**src/rtl/fifo_arb_pkg.sv**
```systemverilog
`default_nettype none
// ============================================================================
// Module   : fifo_arb_pkg
// Brief    : Shared types and sizing helpers for the FIFO enqueue arbiter.
// Revision : 1.0 - initial release
// ============================================================================
package fifo_arb_pkg;

  typedef enum logic [0:0] {
    IDLE  = 1'b0,
    GRANT = 1'b1
  } arb_state_t;

  // Ceiling log2, floored at 1 so that derived vectors never collapse to zero width.
  function automatic int clog2(input int value);
    int r;
    r = 0;
    for (int i = 0; i < 31; i++) begin
      if ((1 << i) < value) r = i + 1;
    end
    return (r < 1) ? 1 : r;
  endfunction

  localparam int NREQ_DEF     = 4;
  localparam int MAXBURST_DEF = 4;
  localparam int OWNER_W      = clog2(NREQ_DEF);
  localparam int CNT_W        = clog2(MAXBURST_DEF + 1);

endpackage
`default_nettype wire

```
**src/rtl/rr_picker.sv**
```systemverilog
`default_nettype none
// ============================================================================
// Module   : rr_picker
// Brief    : Combinational round-robin search starting just after the last owner.
// Revision : 1.0 - initial release
// ============================================================================
module rr_picker #(
  parameter int NREQ = 4,
  parameter int IW   = 2
) (
  input  logic [NREQ-1:0] i_req,
  input  logic [IW-1:0]   i_last_owner,
  output logic            o_found,
  output logic [IW-1:0]   o_index
);

  int w_cand;

  // Walk from the farthest offset down so the nearest requester is written last.
  always_comb begin
    o_found = |i_req;
    o_index = '0;
    w_cand  = 0;
    for (int off = NREQ; off >= 1; off--) begin
      w_cand = (int'(i_last_owner) + off) % NREQ;
      if (i_req[IW'(w_cand)]) o_index = IW'(w_cand);
    end
  end

endmodule
`default_nettype wire

```
**src/rtl/fifo_enq_arbiter.sv**
```systemverilog
`default_nettype none
// ============================================================================
// Module   : fifo_enq_arbiter
// Brief    : Round-robin, burst-limited sharing of one FIFO enqueue port.
// Revision : 1.0 - initial release
// ============================================================================
module fifo_enq_arbiter
  import fifo_arb_pkg::*;
#(
  parameter int NREQ     = NREQ_DEF,
  parameter int WIDTH    = 8,
  parameter int MAXBURST = MAXBURST_DEF
) (
  input  logic                  clock,
  input  logic                  reset_n,
  input  logic [NREQ-1:0]       req,
  input  logic [NREQ*WIDTH-1:0] req_data,
  output logic [NREQ-1:0]       grant,
  output logic [NREQ-1:0]       accept,
  input  logic                  fifo_full,
  output logic                  fifo_enqueue,
  output logic [WIDTH-1:0]      fifo_data,
  output logic                  busy
);

  localparam int OW = clog2(NREQ);
  localparam int CW = clog2(MAXBURST + 1);

  arb_state_t      r_state;
  logic [OW-1:0]   r_owner;
  logic [OW-1:0]   r_last_owner;
  logic [NREQ-1:0] r_grant;
  logic [CW-1:0]   r_count;

  logic            w_found;
  logic [OW-1:0]   w_pick_idx;
  logic            w_in_grant;
  logic            w_owner_req;
  logic            w_enq;
  logic [WIDTH-1:0] w_words [NREQ];

  generate
    for (genvar gi = 0; gi < NREQ; gi++) begin : g_unpack
      assign w_words[gi] = req_data[gi*WIDTH +: WIDTH];
    end
  endgenerate

  rr_picker #(
    .NREQ (NREQ),
    .IW   (OW)
  ) u_picker (
    .i_req        (req),
    .i_last_owner (r_last_owner),
    .o_found      (w_found),
    .o_index      (w_pick_idx)
  );

  assign w_in_grant  = (r_state == GRANT);
  assign w_owner_req = req[r_owner];
  // Gated by reset_n so a reset edge mid-burst never commits a word.
  assign w_enq       = reset_n & w_in_grant & w_owner_req & ~fifo_full;

  assign fifo_enqueue = w_enq;
  assign fifo_data    = w_in_grant ? w_words[r_owner] : '0;
  assign grant        = r_grant;
  assign accept       = r_grant & {NREQ{w_enq}};
  assign busy         = w_in_grant;

  always_ff @(posedge clock) begin
    if (!reset_n) begin
      r_state      <= IDLE;
      r_owner      <= '0;
      r_last_owner <= OW'(NREQ - 1);
      r_grant      <= '0;
      r_count      <= '0;
    end else begin
      case (r_state)
        IDLE: begin
          if (w_found) begin
            r_owner <= w_pick_idx;
            r_grant <= NREQ'(1) << w_pick_idx;
            r_count <= '0;
            r_state <= GRANT;
          end
        end
        GRANT: begin
          // Release takes priority over backpressure; a full FIFO only stalls.
          if (!w_owner_req) begin
            r_state      <= IDLE;
            r_last_owner <= r_owner;
            r_grant      <= '0;
          end else if (w_enq) begin
            if (r_count == CW'(MAXBURST - 1)) begin
              r_state      <= IDLE;
              r_last_owner <= r_owner;
              r_grant      <= '0;
              r_count      <= '0;
            end else begin
              r_count <= r_count + CW'(1);
            end
          end
        end
        default: begin
          r_state <= IDLE;
          r_grant <= '0;
        end
      endcase
    end
  end

`ifndef SYNTHESIS
  always_ff @(posedge clock) begin
    if (reset_n) begin
      assert ($onehot0(grant));
      assert ($onehot0(accept));
      assert (!(|accept) || !fifo_full);
      assert (!fifo_enqueue || w_in_grant);
    end
  end
`endif

endmodule
`default_nettype wire

```
**config.mk**
```make
export PLATFORM = ihp-sg13g2
export DESIGN_NAME = fifo_enq_arbiter
export DESIGN_NICKNAME = d
export VERILOG_FILES = /design/src/rtl/fifo_arb_pkg.sv /design/src/rtl/rr_picker.sv /design/src/rtl/fifo_enq_arbiter.sv
export SDC_FILE = /design/constraint.sdc
export NUM_CORES = 1
export LEC_CHECK = 0
export BUFFER_PORTS_ARGS = -buffer_cell sg13g2_buf_2
export CORE_AREA = 20 20 83 86
export DETAILED_ROUTE_END_ITERATION = 16
export DIE_AREA = 0 0 103 106
export PLACE_DENSITY = 0.79
export RECOVER_POWER = 100
export SYNTH_ARGS = -nofsm -noshare
export SYNTH_HDL_FRONTEND = slang
export SYNTH_SLANG_ARGS = --single-unit
```
**constraint.sdc**
```tcl
create_clock -name clock -period 1.45 [get_ports clock]
set_clock_uncertainty 0.15 [all_clocks]
set_input_delay 0.29 -clock clock [delete_from_list [all_inputs] [get_ports clock]]
set_output_delay 0.29 -clock clock [all_outputs]
set_load 0.02 [all_outputs]
```
# Word-level counts from Yosys, hierarchy flattened
# Cells that the tools add are included.
[totals]
elab_cells = 77
out_inout_bits = 18
inputBits = 39
ff_bits = 12
[classes]
n_eq_ne = 8
addsub = 5
reduce_logical = 5
shifts = 1
mux = 40
bitwise = 7
n_lt_le_gt_ge = 6
[op_table]
columns = ["operator", "count"]
rows = [
  ["2-to-1 mux 8 bit", 3],
  ["binary-select mux 8 bit (select 2 bit)", 1],
  ["less-than comparator 2 x 4 -> 1 bit (second input constant)", 4],
  ["2-to-1 mux 4 bit", 4],
  ["2-to-1 mux 2 bit", 7],
  ["2-to-1 mux 1 bit", 13],
  ["2-to-1 mux 3 bit", 4],
  ["binary-select mux 1 bit (select 2 bit)", 5],
  ["!= test 2 x 1 -> 1 bit (second input constant)", 5],
  ["AND reduction 3 bit", 3],
  ["case mux 4 bit (2 select lines)", 1],
  ["!= test 3 x 2 -> 1 bit (second input constant)", 2],
  ["case mux 3 bit (2 select lines)", 1],
  ["adder 2 x 1 -> 2 bit (second input constant)", 2],
  ["adder 2 bit (second input constant)", 2],
  ["AND 4 bit", 1],
  ["OR reduction 4 bit", 1],
  ["<< shifter 1 x 2 -> 4 bit (first input constant)", 1],
  ["adder 3 x 1 -> 3 bit (second input constant)", 1],
  ["AND 1 bit", 3],
  ["== test 3 x 2 -> 1 bit (second input constant)", 1],
  ["greater-or-equal comparator 3 bit (second input constant)", 1],
  ["less-than comparator 2 x 3 -> 1 bit (second input constant)", 1],
  ["NOT 2 -> 3 bit", 1],
  ["other kinds (3)", 4],
]

# Depth between registers and ports, before layout
# Gate-level depths: netlist of run 1.
[logic_depth]
depth_word = 11
depth_mapped = 5
ltp_nobuf = 5

# Cells and area by module
# A second synthesis of run 1 with hierarchy kept.
[unflattened]
hier_cells = 108
hier_area_um2 = 1768.8
[by_module_without_submodules]
columns = ["module", "seq_area_each_um2", "cells_per_inst", "n_inst", "area_each_um2"]
rows = [
  ["fifo_enq_arbiter", 587.9, 93, 1, 1627.3],
  ["rr_picker", 0.0, 15, 1, 141.5],
]

# Worst setup path after synthesis of run 1
# No wires, ideal clock.
[synth_path]
kind = "input to output"
startpoint = "in req[2]"
endpoint = "out accept[0]"
required_ns = 1.010
stages = 4
arrival_ns = 0.898
setup_slack_ns = 0.112
n_path_buf = 0
cell_sequence = "mux4_1 nand3_1 inv_2 and2_1"
[synth_via]
elab_chain_cells = 5
[synth_lines]
columns = ["element", "line", "text"]
rows = [
  ["start: declaration", "fifo_enq_arbiter.sv:16", "input logic [NREQ-1:0] req,"],
  ["binary-select mux 1 bit (select 2 bit)", "fifo_enq_arbiter.sv:59", "assign w_owner_req = req[r_owner];"],
  ["2-to-1 mux 1 bit (implied by the code)", "fifo_enq_arbiter.sv:59", ""],
  ["AND 1 bit (2 in a row)", "fifo_enq_arbiter.sv:61", "assign w_enq = reset_n & w_in_grant & w_owner_req & ~fifo_full;"],
  ["net fifo_enqueue", "fifo_enq_arbiter.sv:21", "output logic fifo_enqueue,"],
  ["AND 4 bit", "fifo_enq_arbiter.sv:66", "assign accept = r_grant & {NREQ{w_enq}};"],
  ["end: declaration", "fifo_enq_arbiter.sv:19", "output logic [NREQ-1:0] accept,"],
]
# The timed path passes the listed nets, and every way through them passes these cells. The select of a mux whose other input is x is not followed.

# Final worst setup path of run 1
[layout_path]
startpoint = "reg r_owner[0]"
endpoint = "out accept[0]"
[layout_via]
elab_chain_cells = 5
[layout_lines]
columns = ["element", "line", "text"]
rows = [
  ["start: declaration", "fifo_enq_arbiter.sv:30", "logic [OW-1:0] r_owner;"],
  ["start signal: assignment", "fifo_enq_arbiter.sv:80", "r_owner <= w_pick_idx;"],
  ["binary-select mux 1 bit (select 2 bit)", "fifo_enq_arbiter.sv:59", ""],
  ["2-to-1 mux 1 bit (implied by the code)", "fifo_enq_arbiter.sv:59", ""],
  ["AND 1 bit (2 in a row)", "fifo_enq_arbiter.sv:61", ""],
  ["AND 4 bit", "fifo_enq_arbiter.sv:66", ""],
]
# No other way between the ends. The select of a mux whose other input is x is not followed.

==> results.tsv, run 1 <==
stage	metric	value	unit
grt	Metal3 GRT Util	0.08887	
worst_setup_path	Startpoint Class	flip-flop	
floorplan	Ports	57	
clocking	cts bufs inserted	3	
grt	Metal4 GRT Util	0	
placed_design	Placed Area	2420	um2
power_and_ir_drop	clock share of power	0.124	
placed_design	placed cells	184	
worst_setup_path	CP max stage cell	dfrbpq_2	
power_and_ir_drop	register share of total power	0.559	
worst_setup_path	crit-path max FO	6	
power_and_ir_drop	PD cells	342.0	nW/um2
placed_design	Port Buffers	56	
final_layout	Fillers	192	
grt	initial antenna violation count	0	
job	maxcap violations	0	
grt	GR Util All Layers	0.06348	
detailed_routing	total number of vias	1083	
final_layout	# diodes	0	
status	run status	finished, violations left	
status	failing checks	negative setup slack	
sta	Fmax	0.6890	GHz
sta	Worst Tran Pin Value	0.2984	ns
yosys	Synth cell types	26	
floorplan	Die Y	106	um
floorplan	Well Taps	0	
grt	grt ovf	0	
worst_setup_path	Worst Path Arrival	1.01	ns
worst_setup_path	Top delay family on crit path	simple AND/OR/NAND/NOR gates	
worst_setup_path	crit-path max cell delay	0.22	ns
worst_setup_path	CP Class	reg2out	
yosys	Yosys Warn Count	1	
worst_setup_path	Worst setup EP type	output port	
yosys	Avg Cell Area, Syn	16.05	um2
final_layout	layout cell share with drive strength beyond 1	0.3179	
final_layout	final std cells w/o fill	195	
worst_setup_path	CP Cell Sequence	mux4_1 > nand3_1 > inv_2 > and2_1 > buf_8	
clocking	H-tree levels	1	
grt	largest net degree at the start of global routing	9	
final_layout	post-route cell area	2555	um2
sta	total negative slack	-0.002935	ns
floorplan	Initial Util	0.4764	
final_layout	fin nets	236	
placed_design	HPWL Detailed	4.009	mm
power_and_ir_drop	maximum VDD drop	0.003231	V
yosys	Gate Count Post-Synth	112	
sta	RSZ-0062 raised after global routing	yes	
floorplan	# rows	16	
sta	final-report setup violation count	3	
worst_setup_path	Critical Path RT	1.01	ns
detailed_routing	Via density	5.554	
sta	max-fanout violation count	0	
sta	Tmin final	1.451	ns
clocking	CTS Buffer Depth	2	
sta	Final period util	1.001	
power_and_ir_drop	switch share	0.2438	
floorplan	Core Region	3774	um2
sta	final slew viol count	0	
worst_setup_path	Worst Path Buf+Inv	2	
placed_design	routability-driven placement congestion ratio	0.5591	
detailed_routing	Avg WL per Cell	25.16	um
sta	Setup WS post-layout	-0.001398	ns
power_and_ir_drop	Internal	0.0006606	W
detailed_routing	Starting DRT DRC Count	111	
placed_design	pre-CTS setup slack	0.04001	ns
detailed_routing	DR DRC count	0	
detailed_routing	drt pass-1 iters	4	
clocking	TritonCTS Sinks	12	
yosys	sequential area share after synthesis	0.3270	
grt	Most Crowded Layer GR	Metal2	
power_and_ir_drop	switching pwr	0.0002130	W
clocking	later-pin clock latency in the skew report	0.17	ns
sta	Fin. Hold Viols	0	
yosys	Post-Syn Area	1798	um2
clocking	clock slew at reported path FFs	0.07	ns
clocking	CTS root buf	buf_2	
detailed_routing	drt total wl	4.906	mm
power_and_ir_drop	P_leak	91.89	nW
min_path	Hold Path Class	reg2reg	
grt	first-pass GRT wire length	7.488	mm
grt	Metal2 Use GR	0.1789	
detailed_routing	Routed Antenna Nets	0	
floorplan	DIE WIDTH	103	um
grt	number of global-route vias before repair	1144	
floorplan	die area	10920	um2
clocking	CTS tree	built	
power_and_ir_drop	Combinational Power Share	0.317	
yosys	Synth Register Bits	12	
sta	Slew HR	0.8810	
final_layout	Area growth syn-to-layout	42.08	%
==> final timing paths <==
path	start	to	slack (ns)	cells past startpoint
setup / recovery	r_owner[0]	accept[0]	-0.001	5
hold / removal	r_count[2]	r_count[2]	0.15	2
setup reg to reg	r_owner[0]	r_count[2]	0.08	9
hold reg to reg	r_count[2]	r_count[2]	0.15	2
==> per-stage QoR <==
stage	util	hold slack [ns]	total power [W]
after detailed placement	0.6413	0.1240	0.0007619
after global placement	0.6413	0.1199	0.0007550
after CTS	0.6683	0.1450	0.0008746
final	0.6769	0.1456	0.0008737
after global routing	0.6769	0.1557	0.0009138
after floorplan	-	0.1023	0.0006665
==> cell type report <==
type	instances	area, um2	area share
multi-input cells	84	1103	0.4318
inverters	8	45.36	0.01776
repair buffers	76	702.2	0.2749
clock buffers	3	27.22	0.01065
tie cells	12	87.09	0.03409
flip-flops and latches	12	589.7	0.2308
==> repair_timing <==
| item | CTS | global route |
|---|---|---|
| resized for setup | 4 | 3 |
| endpoints found under the hold margin | 0 | 0 |
| setup buffers | 7 | 3 |
| hold buffers | 0 | 0 |
| cloned | 0 | 0 |
| pin swaps | 1 | 4 |
| endpoints found under the setup margin | 12 | 16 |
==> cell usage in the layout (no fill, tap or decap), drive strengths merged <==
cell type and count:
a221oi 1, mux4 9, nand3 8, nor2b 2, inv 8, tiehi 12
nor3 1, nor2 1, or4 1, buf 79, a22oi 2, or3 1
nand2b 2, o21ai 13, dfrbpq 12, a21oi 3, nand4 4, nor4 1
or2 2, nand2 3, a21o 9, nand3b 2, and2 18, mux2 1
==> power groups by stage <==
stage / Sequential, W / Clock (W) / Combinational (W)
after floorplan: 0.000494 / 0 / 0.000172
after global placement: 0.000495 / 0 / 0.000260
after detailed placement: 0.000495 / 0 / 0.000266
after CTS: 0.000487 / 0.000115 / 0.000272
after global routing: 0.000489 / 0.000125 / 0.000300
final: 0.000488 / 0.000108 / 0.000277
==> cell usage after synthesis <==
| cell | instances | share of area |
|---|---|---|
| nor3_1 | 1 | 0.0050 |
| nand2_1 | 3 | 0.012 |
| nand3b_1 | 2 | 0.014 |
| dfrbpq_1 | 12 | 0.33 |
| or4_1 | 1 | 0.0081 |
| nor2_1 | 1 | 0.0040 |
| inv_2 | 1 | 0.0040 |
| mux4_1 | 9 | 0.19 |
| and2_1 | 18 | 0.091 |
| nor2b_1 | 2 | 0.010 |
| inv_1 | 7 | 0.021 |
| buf_1 | 5 | 0.020 |
| buf_2 | 2 | 0.010 |
| nor4_2 | 1 | 0.012 |
| tiehi | 1 | 0.0040 |
| or2_1 | 2 | 0.010 |
| a22oi_1 | 2 | 0.012 |
| a21oi_1 | 3 | 0.015 |
| nand4_1 | 4 | 0.024 |
| mux2_1 | 1 | 0.010 |
| a221oi_1 | 1 | 0.0081 |
| or3_1 | 1 | 0.0071 |
| o21ai_1 | 13 | 0.066 |
| nand2b_1 | 2 | 0.010 |
| nand3_1 | 8 | 0.040 |
| a21o_1 | 9 | 0.064 |
==> sequential cells by signal, summed over array words and instances, names as in the netlist <==
| register | count |
|---|---|
| busy | 1 |
| grant | 4 |
| r_last_owner | 2 |
| r_count | 3 |
| r_owner | 2 |
==> worst min-delay path, cell delays in order, from the launching register on <==
cell and delay (ns):
dfrbpq_1 0.19, inv_1 0.04, nor3_1 0.04
==> per-layer routing <==
metal / routed length (um) / vias up
Metal1: - / 580
Metal2: 2976 / 481
Metal3: 1864 / 22
Metal4: 65 / 0
Metal5: 0 / -
==> cells by family (layout without fill, tap and decap cells) <==
logic type             Yosys count  after routing  share of synthesized area
AOI/OAI and AO/OA               28             28                     0.1644
buffers and inverters           15             87                    0.05550
DFF                             12             12                     0.3270
muxes                           10             10                     0.2008
other                            1             12                   0.004036
and+or+nand+nor                 46             46                     0.2482
No activity file was read; power rests on OpenSTA's default activity.
==> inputs of run 2 (changes only) <==
--- a/config.mk
+++ b/config.mk
@@ -6,10 +6,10 @@
 export NUM_CORES = 1
 export LEC_CHECK = 0
 export BUFFER_PORTS_ARGS = -buffer_cell sg13g2_buf_2
-export CORE_AREA = 20 20 83 86
+export CORE_MARGIN = 20
+export CORE_UTILIZATION = 45
 export DETAILED_ROUTE_END_ITERATION = 16
-export DIE_AREA = 0 0 103 106
-export PLACE_DENSITY = 0.79
+export PLACE_DENSITY = 0.77
 export RECOVER_POWER = 100
 export SYNTH_ARGS = -nofsm -noshare
 export SYNTH_HDL_FRONTEND = slang
==> results.tsv, run 2 (same netlist as run 1, synthesis figures left out) <==
stage	metric	value	unit	change
status	run status	finished, violations left		unchanged
status	failing checks	negative setup slack		unchanged
final_layout	leading cell type in the layout, fill and taps excluded	buf_2		unchanged
grt	grt ovf	0		unchanged
sta	RSZ-0062 raised after global routing	yes		unchanged
sta	total negative slack	-0.03185	ns	was -0.002935 ns
worst_setup_path	reg2reg end	grant[1]		was r_count[2]
detailed_routing	Metal4 wire len	189	um	was 65 um
power_and_ir_drop	PD cells	345.3	nW/um2	was 342.0 nW/um2
worst_setup_path	Reg2Reg Setup Slack	0.21	ns	was 0.08 ns
worst_setup_path	Worst setup EP type	output port		unchanged
sta	Slew HR	0.8954		was 0.8810
grt	initial antenna violation count	0		unchanged
sta	max-fanout violation count	0		unchanged
clocking	clock slew at reported path FFs	0.09	ns	was 0.07 ns
detailed_routing	total number of vias	1069		was 1083
clocking	cts bufs inserted	3		unchanged
worst_setup_path	Worst R2R Start	r_owner[0]		unchanged
placed_design	HPWL Detailed	4.067	mm	was 4.009 mm
power_and_ir_drop	clock share of power	0.133		was 0.124
floorplan	Initial Util	0.4728		was 0.4764
clocking	TritonCTS Sinks	12		unchanged
clocking	CTS root buf	buf_2		unchanged
power_and_ir_drop	register share of total power	0.556		was 0.559
min_path	Hold Path Class	reg2reg		unchanged
power_and_ir_drop	switch share	0.2483		was 0.2438
floorplan	die area	10650	um2	was 10920 um2
min_path	Min-Delay Startpoint	r_count[2]		unchanged
power_and_ir_drop	total power	0.0008740	W	was 0.0008737 W
final_layout	Area growth syn-to-layout	40.77	%	was 42.08%
detailed_routing	drt pass-1 iters	4		unchanged
detailed_routing	Metal2 Wirelength	2.812	mm	was 2.976 mm
final_layout	Largest register FFs	4		unchanged
worst_setup_path	CP Class	reg2out		unchanged
sta	final slew viol count	0		unchanged
grt	first-pass GRT wire length	7.236	mm	was 7.488 mm
clocking	CTS Buffer Depth	2		unchanged
power_and_ir_drop	P_leak	95.09	nW	was 91.89 nW
floorplan	Ports	57		unchanged
power_and_ir_drop	switching pwr	0.0002170	W	was 0.0002130 W
worst_setup_path	reg2reg path depth	6		was 9
placed_design	routability-driven placement congestion ratio	0.5561		was 0.5591
sta	Fin. Hold Viols	0		unchanged
worst_setup_path	Worst Path Arrival	1.02	ns	was 1.01 ns
grt	largest net degree at the start of global routing	9		unchanged
grt	GR Util All Layers	0.06206		was 0.06348
job	maxcap violations	0		unchanged
min_path	Worst Hold Depth	2		unchanged
floorplan	# rows	16		unchanged
clocking	later-pin clock latency in the skew report	0.18	ns	was 0.17 ns
detailed_routing	Starting DRT DRC Count	95		was 111
worst_setup_path	Critical Path RT	1.01	ns	about the same
detailed_routing	Routed Antenna Nets	0		unchanged
power_and_ir_drop	Combinational Power Share	0.311		was 0.317
power_and_ir_drop	Internal	0.0006569	W	was 0.0006606 W
sta	Final period util	1.008		was 1.001
sta	Setup WS post-layout	-0.01201	ns	was -0.001398 ns
sta	Tmin final	1.462	ns	was 1.451 ns
sta	Worst Tran Pin Value	0.2623	ns	was 0.2984 ns
min_path	Min-Delay Endpoint	r_count[2]		unchanged
detailed_routing	Avg WL per Cell	24.88	um	was 25.16 um
final_layout	fin nets	233		was 236
power_and_ir_drop	maximum VDD drop	0.001996	V	was 0.003231 V
floorplan	Die Y	103.2	um	was 106 um
sta	final-report setup violation count	4		was 3
final_layout	layout cell share with drive strength beyond 1	0.3177		was 0.3179
detailed_routing	Via density	5.568		was 5.554
placed_design	Port Buffers	56		unchanged
clocking	CTS tree	built		unchanged
grt	number of global-route vias before repair	1053		was 1144
detailed_routing	drt total wl	4.777	mm	was 4.906 mm
floorplan	Core Region	3803	um2	was 3774 um2
detailed_routing	DR DRC count	0		unchanged
final_layout	# diodes	0		unchanged
floorplan	Well Taps	0		unchanged
sta	Fmax	0.6840	GHz	was 0.6890 GHz
final_layout	Fillers	204		was 192
worst_setup_path	crit-path max FO	6		unchanged
floorplan	DIE WIDTH	103.2	um	was 103 um
worst_setup_path	Startpoint Class	flip-flop		unchanged
final_layout	most frequent cells in the layout	52 x buf_2, 20 x buf_1, 16 x and2_1, 13 x o21ai_1, 12 x tiehi		was 55 x buf_2, 20 x buf_1, 18 x and2_1, 13 x o21ai_1, 12 x tiehi
clocking	H-tree levels	1		unchanged
detailed_routing	Routed Metal3 length	1.775	mm	was 1.864 mm
run 2: changes by cell type in the layout (fill, tap and decap cells not counted), sizes merged:
cell  previous run  this run
buf             79        76
run 2: power by group through the flow:
stage          registers, W  clock network [W]  logic (W)
3_5_place_dp       0.000495                  0   0.000268
2_1_floorplan      0.000494                  0   0.000172
6_report           0.000486           0.000116   0.000272
4_1_cts            0.000486           0.000116   0.000274
5_1_grt            0.000489           0.000126   0.000294
3_3_place_gp       0.000494                  0   0.000262
run 2: cell type report:
cell class | instances | area (um2) | area share
inverters | 8 | 45.36 | 0.01792
multi-input cells | 84 | 1107 | 0.4373
flip-flops and latches | 12 | 589.7 | 0.2330
tie cells | 12 | 87.09 | 0.03441
repair buffers | 73 | 675.0 | 0.2667
clock buffers | 3 | 27.22 | 0.01075
run 2: how the worst max path moves through the flow:
stage | start | cells past startpoint | endpoint | slack (ns)
2_1_floorplan | req[2] | 4 | accept[0] | 0.11
3_3_place_gp | req[0] | 6 | accept[0] | 0.08
3_5_place_dp | req[0] | 6 | accept[3] | 0.03
4_1_cts | r_owner[0] | 5 | accept[3] | -0.009
5_1_grt | r_owner[0] | 5 | accept[2] | -0.09
6_report | r_owner[0] | 5 | accept[3] | -0.01
run 2: routing by layer:
metal	vias to the layer above	GRT usage	part of all wire
Metal3	27	0.08449	0.37
Metal2	469	0.1743	0.59
Metal1	573	-	-
Metal5	-	0	0
Metal4	0	0.002299	0.040
run 2: worst max-delay path, cell delays in order, from the launching register on:
cell and delay (ns):
dfrbpq_2 0.22, mux4_1 0.21, nand3_1 0.12, inv_2 0.08, and2_2 0.12, buf_8 0.08
run 2: repair_timing:
item                       in CTS  in global routing
resized for setup               5                  3
setup buffers                   3                  2
pin swaps                       3                  1
setup endpoints to repair      12                 13
hold buffers                    0                  0
run 2: per-stage QoR:
stage,hold slack [ns],cells,instance area [um2],utilization,worst slack (ns)
3_5_place_dp,0.1251,184,2422,0.6369,0.03163
2_1_floorplan,0.1023,123,1878,-,0.1120
3_3_place_gp,0.1216,184,2422,0.6369,0.07528
6_report,0.1425,192,2531,0.6656,-0.01201
4_1_cts,0.1455,190,2509,0.6598,-0.009381
5_1_grt,0.1510,192,2531,0.6656,-0.09062
==> inputs of run 3 (changes only) <==
--- a/config.mk
+++ b/config.mk
@@ -11,6 +11,7 @@
 export DETAILED_ROUTE_END_ITERATION = 16
 export PLACE_DENSITY = 0.77
 export RECOVER_POWER = 100
+export SETUP_SLACK_MARGIN = 0.3
 export SYNTH_ARGS = -nofsm -noshare
 export SYNTH_HDL_FRONTEND = slang
 export SYNTH_SLANG_ARGS = --single-unit
==> results.tsv, run 3 (same netlist as run 1, synthesis figures left out) <==
stage	metric	value	unit	change
status	run status	finished, violations left		unchanged
status	failing checks	negative setup slack		unchanged
detailed_routing	Via density	5.502		was 5.568
final_layout	Largest register FFs	4		unchanged
sta	Fmax	0.6455	GHz	was 0.6840 GHz
final_layout	Fillers	152		was 204
final_layout	layout cell share with drive strength beyond 1	0.3541		was 0.3177
clocking	Hold Buf Count CTS	0		unchanged
power_and_ir_drop	P_leak	87.53	nW	was 95.09 nW
clocking	CTS Buffer Depth	2		unchanged
grt	grt ovf	0		unchanged
grt	GR Util All Layers	0.06687		was 0.06206
clocking	CTS tree	built		unchanged
worst_setup_path	Worst setup EP type	output port		unchanged
floorplan	Well Taps	0		unchanged
floorplan	DIE WIDTH	103.2	um	unchanged
grt	largest net degree at the start of global routing	9		unchanged
worst_setup_path	crit-path max cell delay	0.23	ns	was 0.22 ns
sta	Slew HR	0.9098		was 0.8954
detailed_routing	drt pass-1 iters	4		unchanged
worst_setup_path	Worst Path Buf+Inv	3		was 2
floorplan	die area	10650	um2	unchanged
min_path	Hold Path Class	reg2reg		unchanged
detailed_routing	drt total wl	5.127	mm	was 4.777 mm
grt	initial antenna violation count	0		unchanged
floorplan	Core Region	3803	um2	unchanged
worst_setup_path	Worst Path Arrival	1.11	ns	was 1.02 ns
clocking	cts bufs inserted	3		unchanged
min_path	Worst Hold Depth	2		unchanged
clocking	clock slew at reported path FFs	0.08	ns	was 0.09 ns
sta	Worst Tran Pin Value	0.2262	ns	was 0.2623 ns
sta	final-report setup violation count	14		was 4
placed_design	routability-driven placement congestion ratio	0.5461		was 0.5561
detailed_routing	top sig layer	Metal4		unchanged
worst_setup_path	reg2reg path depth	11		was 6
detailed_routing	Starting DRT DRC Count	120		was 95
final_layout	Finished Core Util	0.7581		was 0.6656
sta	Tmin final	1.549	ns	was 1.462 ns
job	maxcap violations	0		unchanged
clocking	later-pin clock latency in the skew report	0.18	ns	about the same
final_layout	post-route cell area	2883	um2	was 2531 um2
detailed_routing	Routed Antenna Nets	0		unchanged
worst_setup_path	crit-path max FO	4		was 6
placed_design	Port Buffers	56		unchanged
final_layout	# diodes	0		unchanged
worst_setup_path	Top delay family on crit path	simple AND/OR/NAND/NOR gates		unchanged
min_path	Min-Delay Endpoint	r_count[2]		unchanged
detailed_routing	total number of vias	1150		was 1069
min_path	Min-Delay Startpoint	r_count[2]		unchanged
placed_design	pre-CTS setup slack	0.04289	ns	was 0.03163 ns
final_layout	Area growth syn-to-layout	60.34	%	was 40.77%
worst_setup_path	reg2reg end	r_count[1]		was grant[1]
worst_setup_path	Reg2Reg Setup Slack	-0.03	ns	was 0.21 ns
worst_setup_path	Startpoint Class	flip-flop		unchanged
worst_setup_path	CP max stage cell	mux4_1		was dfrbpq_2
clocking	TritonCTS Sinks	12		unchanged
sta	final slew viol count	0		unchanged
sta	Final period util	1.068		was 1.008
detailed_routing	Metal4 wire len	119	um	was 189 um
worst_setup_path	Worst R2R Start	r_owner[0]		unchanged
clocking	CTS root buf	buf_2		unchanged
final_layout	fin nets	250		was 233
floorplan	Initial Util	0.4728		unchanged
grt	first-pass GRT wire length	7.912	mm	was 7.236 mm
sta	Fin. Hold Viols	0		unchanged
power_and_ir_drop	PD cells	327.8	nW/um2	was 345.3 nW/um2
sta	RSZ-0062 raised after global routing	yes		unchanged
sta	max-fanout violation count	0		unchanged
worst_setup_path	CP Cell Sequence	mux4_1 > nand3_1 > inv_2 > buf_1 > and2_2 > buf_8		was mux4_1 > nand3_1 > inv_2 > and2_2 > buf_8
placed_design	Placed Area	2435	um2	was 2422 um2
detailed_routing	Metal2 Wirelength	3.147	mm	was 2.812 mm
floorplan	Die Y	103.2	um	unchanged
sta	hold_ws	0.1338	ns	was 0.1425 ns
detailed_routing	Routed Metal3 length	1.860	mm	was 1.775 mm
sta	Setup WS post-layout	-0.09921	ns	was -0.01201 ns
detailed_routing	Avg WL per Cell	24.53	um	was 24.88 um
clocking	H-tree levels	1		unchanged
placed_design	HPWL Detailed	3.997	mm	was 4.067 mm
grt	number of global-route vias before repair	1165		was 1053
worst_setup_path	Critical Path RT	1.01	ns	about the same
floorplan	# rows	16		unchanged
power_and_ir_drop	maximum VDD drop	0.002736	V	was 0.001996 V
worst_setup_path	CP Class	reg2out		unchanged
final_layout	most frequent cells in the layout	51 x buf_2, 26 x buf_1, 15 x buf_8, 14 x and2_1, 13 x o21ai_1		was 52 x buf_2, 20 x buf_1, 16 x and2_1, 13 x o21ai_1, 12 x tiehi
floorplan	Ports	57		unchanged
detailed_routing	DR DRC count	0		unchanged
final_layout	leading cell type in the layout, fill and taps excluded	buf_2		unchanged
-- run 3: changes by cell type in the layout (fill, tap and decap cells not counted), sizes merged --
| cell | delta |
|---|---|
| buf | +17 |
-- run 3: worst max path at each step --
stage / start / to / slack, ns / depth (start not counted)
6_report: r_owner[0] / accept[2] / -0.1 / 6
3_5_place_dp: req[0] / accept[2] / 0.04 / 6
5_1_grt: r_owner[0] / accept[0] / -0.14 / 6
2_1_floorplan: req[2] / accept[0] / 0.12 / 4
3_3_place_gp: req[0] / accept[2] / 0.07 / 6
4_1_cts: r_owner[0] / accept[2] / -0.005 / 5
-- run 3: cell type report --
cell class              instances  area [um2]  share of cell area
multi-input cells              84        1110              0.3851
inverters                       8       45.36             0.01573
clock buffers                   3       27.22            0.009440
tie cells                      12       87.09             0.03021
repair buffers                 90        1023              0.3549
flip-flops and latches         12       589.7              0.2045
-- run 3: metrics by stage --
| stage | instances | power [W] | setup TNS, ns |
|---|---|---|---|
| final | 209 | 0.0009450 | -0.8819 |
| after global routing | 209 | 0.0009762 | -1.586 |
| after CTS | 204 | 0.0009335 | -0.01554 |
| after detailed placement | 185 | 0.0007642 | 0 |
| after global placement | 185 | 0.0007565 | 0 |
| after floorplan | 123 | 0.0006677 | 0 |
-- run 3: report_power, final --
part           internal, W  switching, W  total, W
Combinational     0.000203      0.000143  0.000345
Clock            0.0000416     0.0000703  0.000112
Sequential        0.000470     0.0000179  0.000488
Total             0.000714      0.000231  0.000945
-- run 3: metal layers --
metal,global-route usage,vias up
Metal1,-,609
Metal2,0.1917,518
Metal3,0.08992,23
Metal4,0,0
Metal5,0,-
-- run 3: what timing repair did --
item,CTS,global route
endpoints found under the setup margin,23,25
endpoints found under the hold margin,0,0
pin swaps,5,2
setup buffers,16,5
resized for setup,19,6
-- run 3: tightest hold or removal path, cell delays in order (launching register included) --
cell,delay [ns]
dfrbpq_1,0.19
inv_1,0.03
nor3_1,0.03
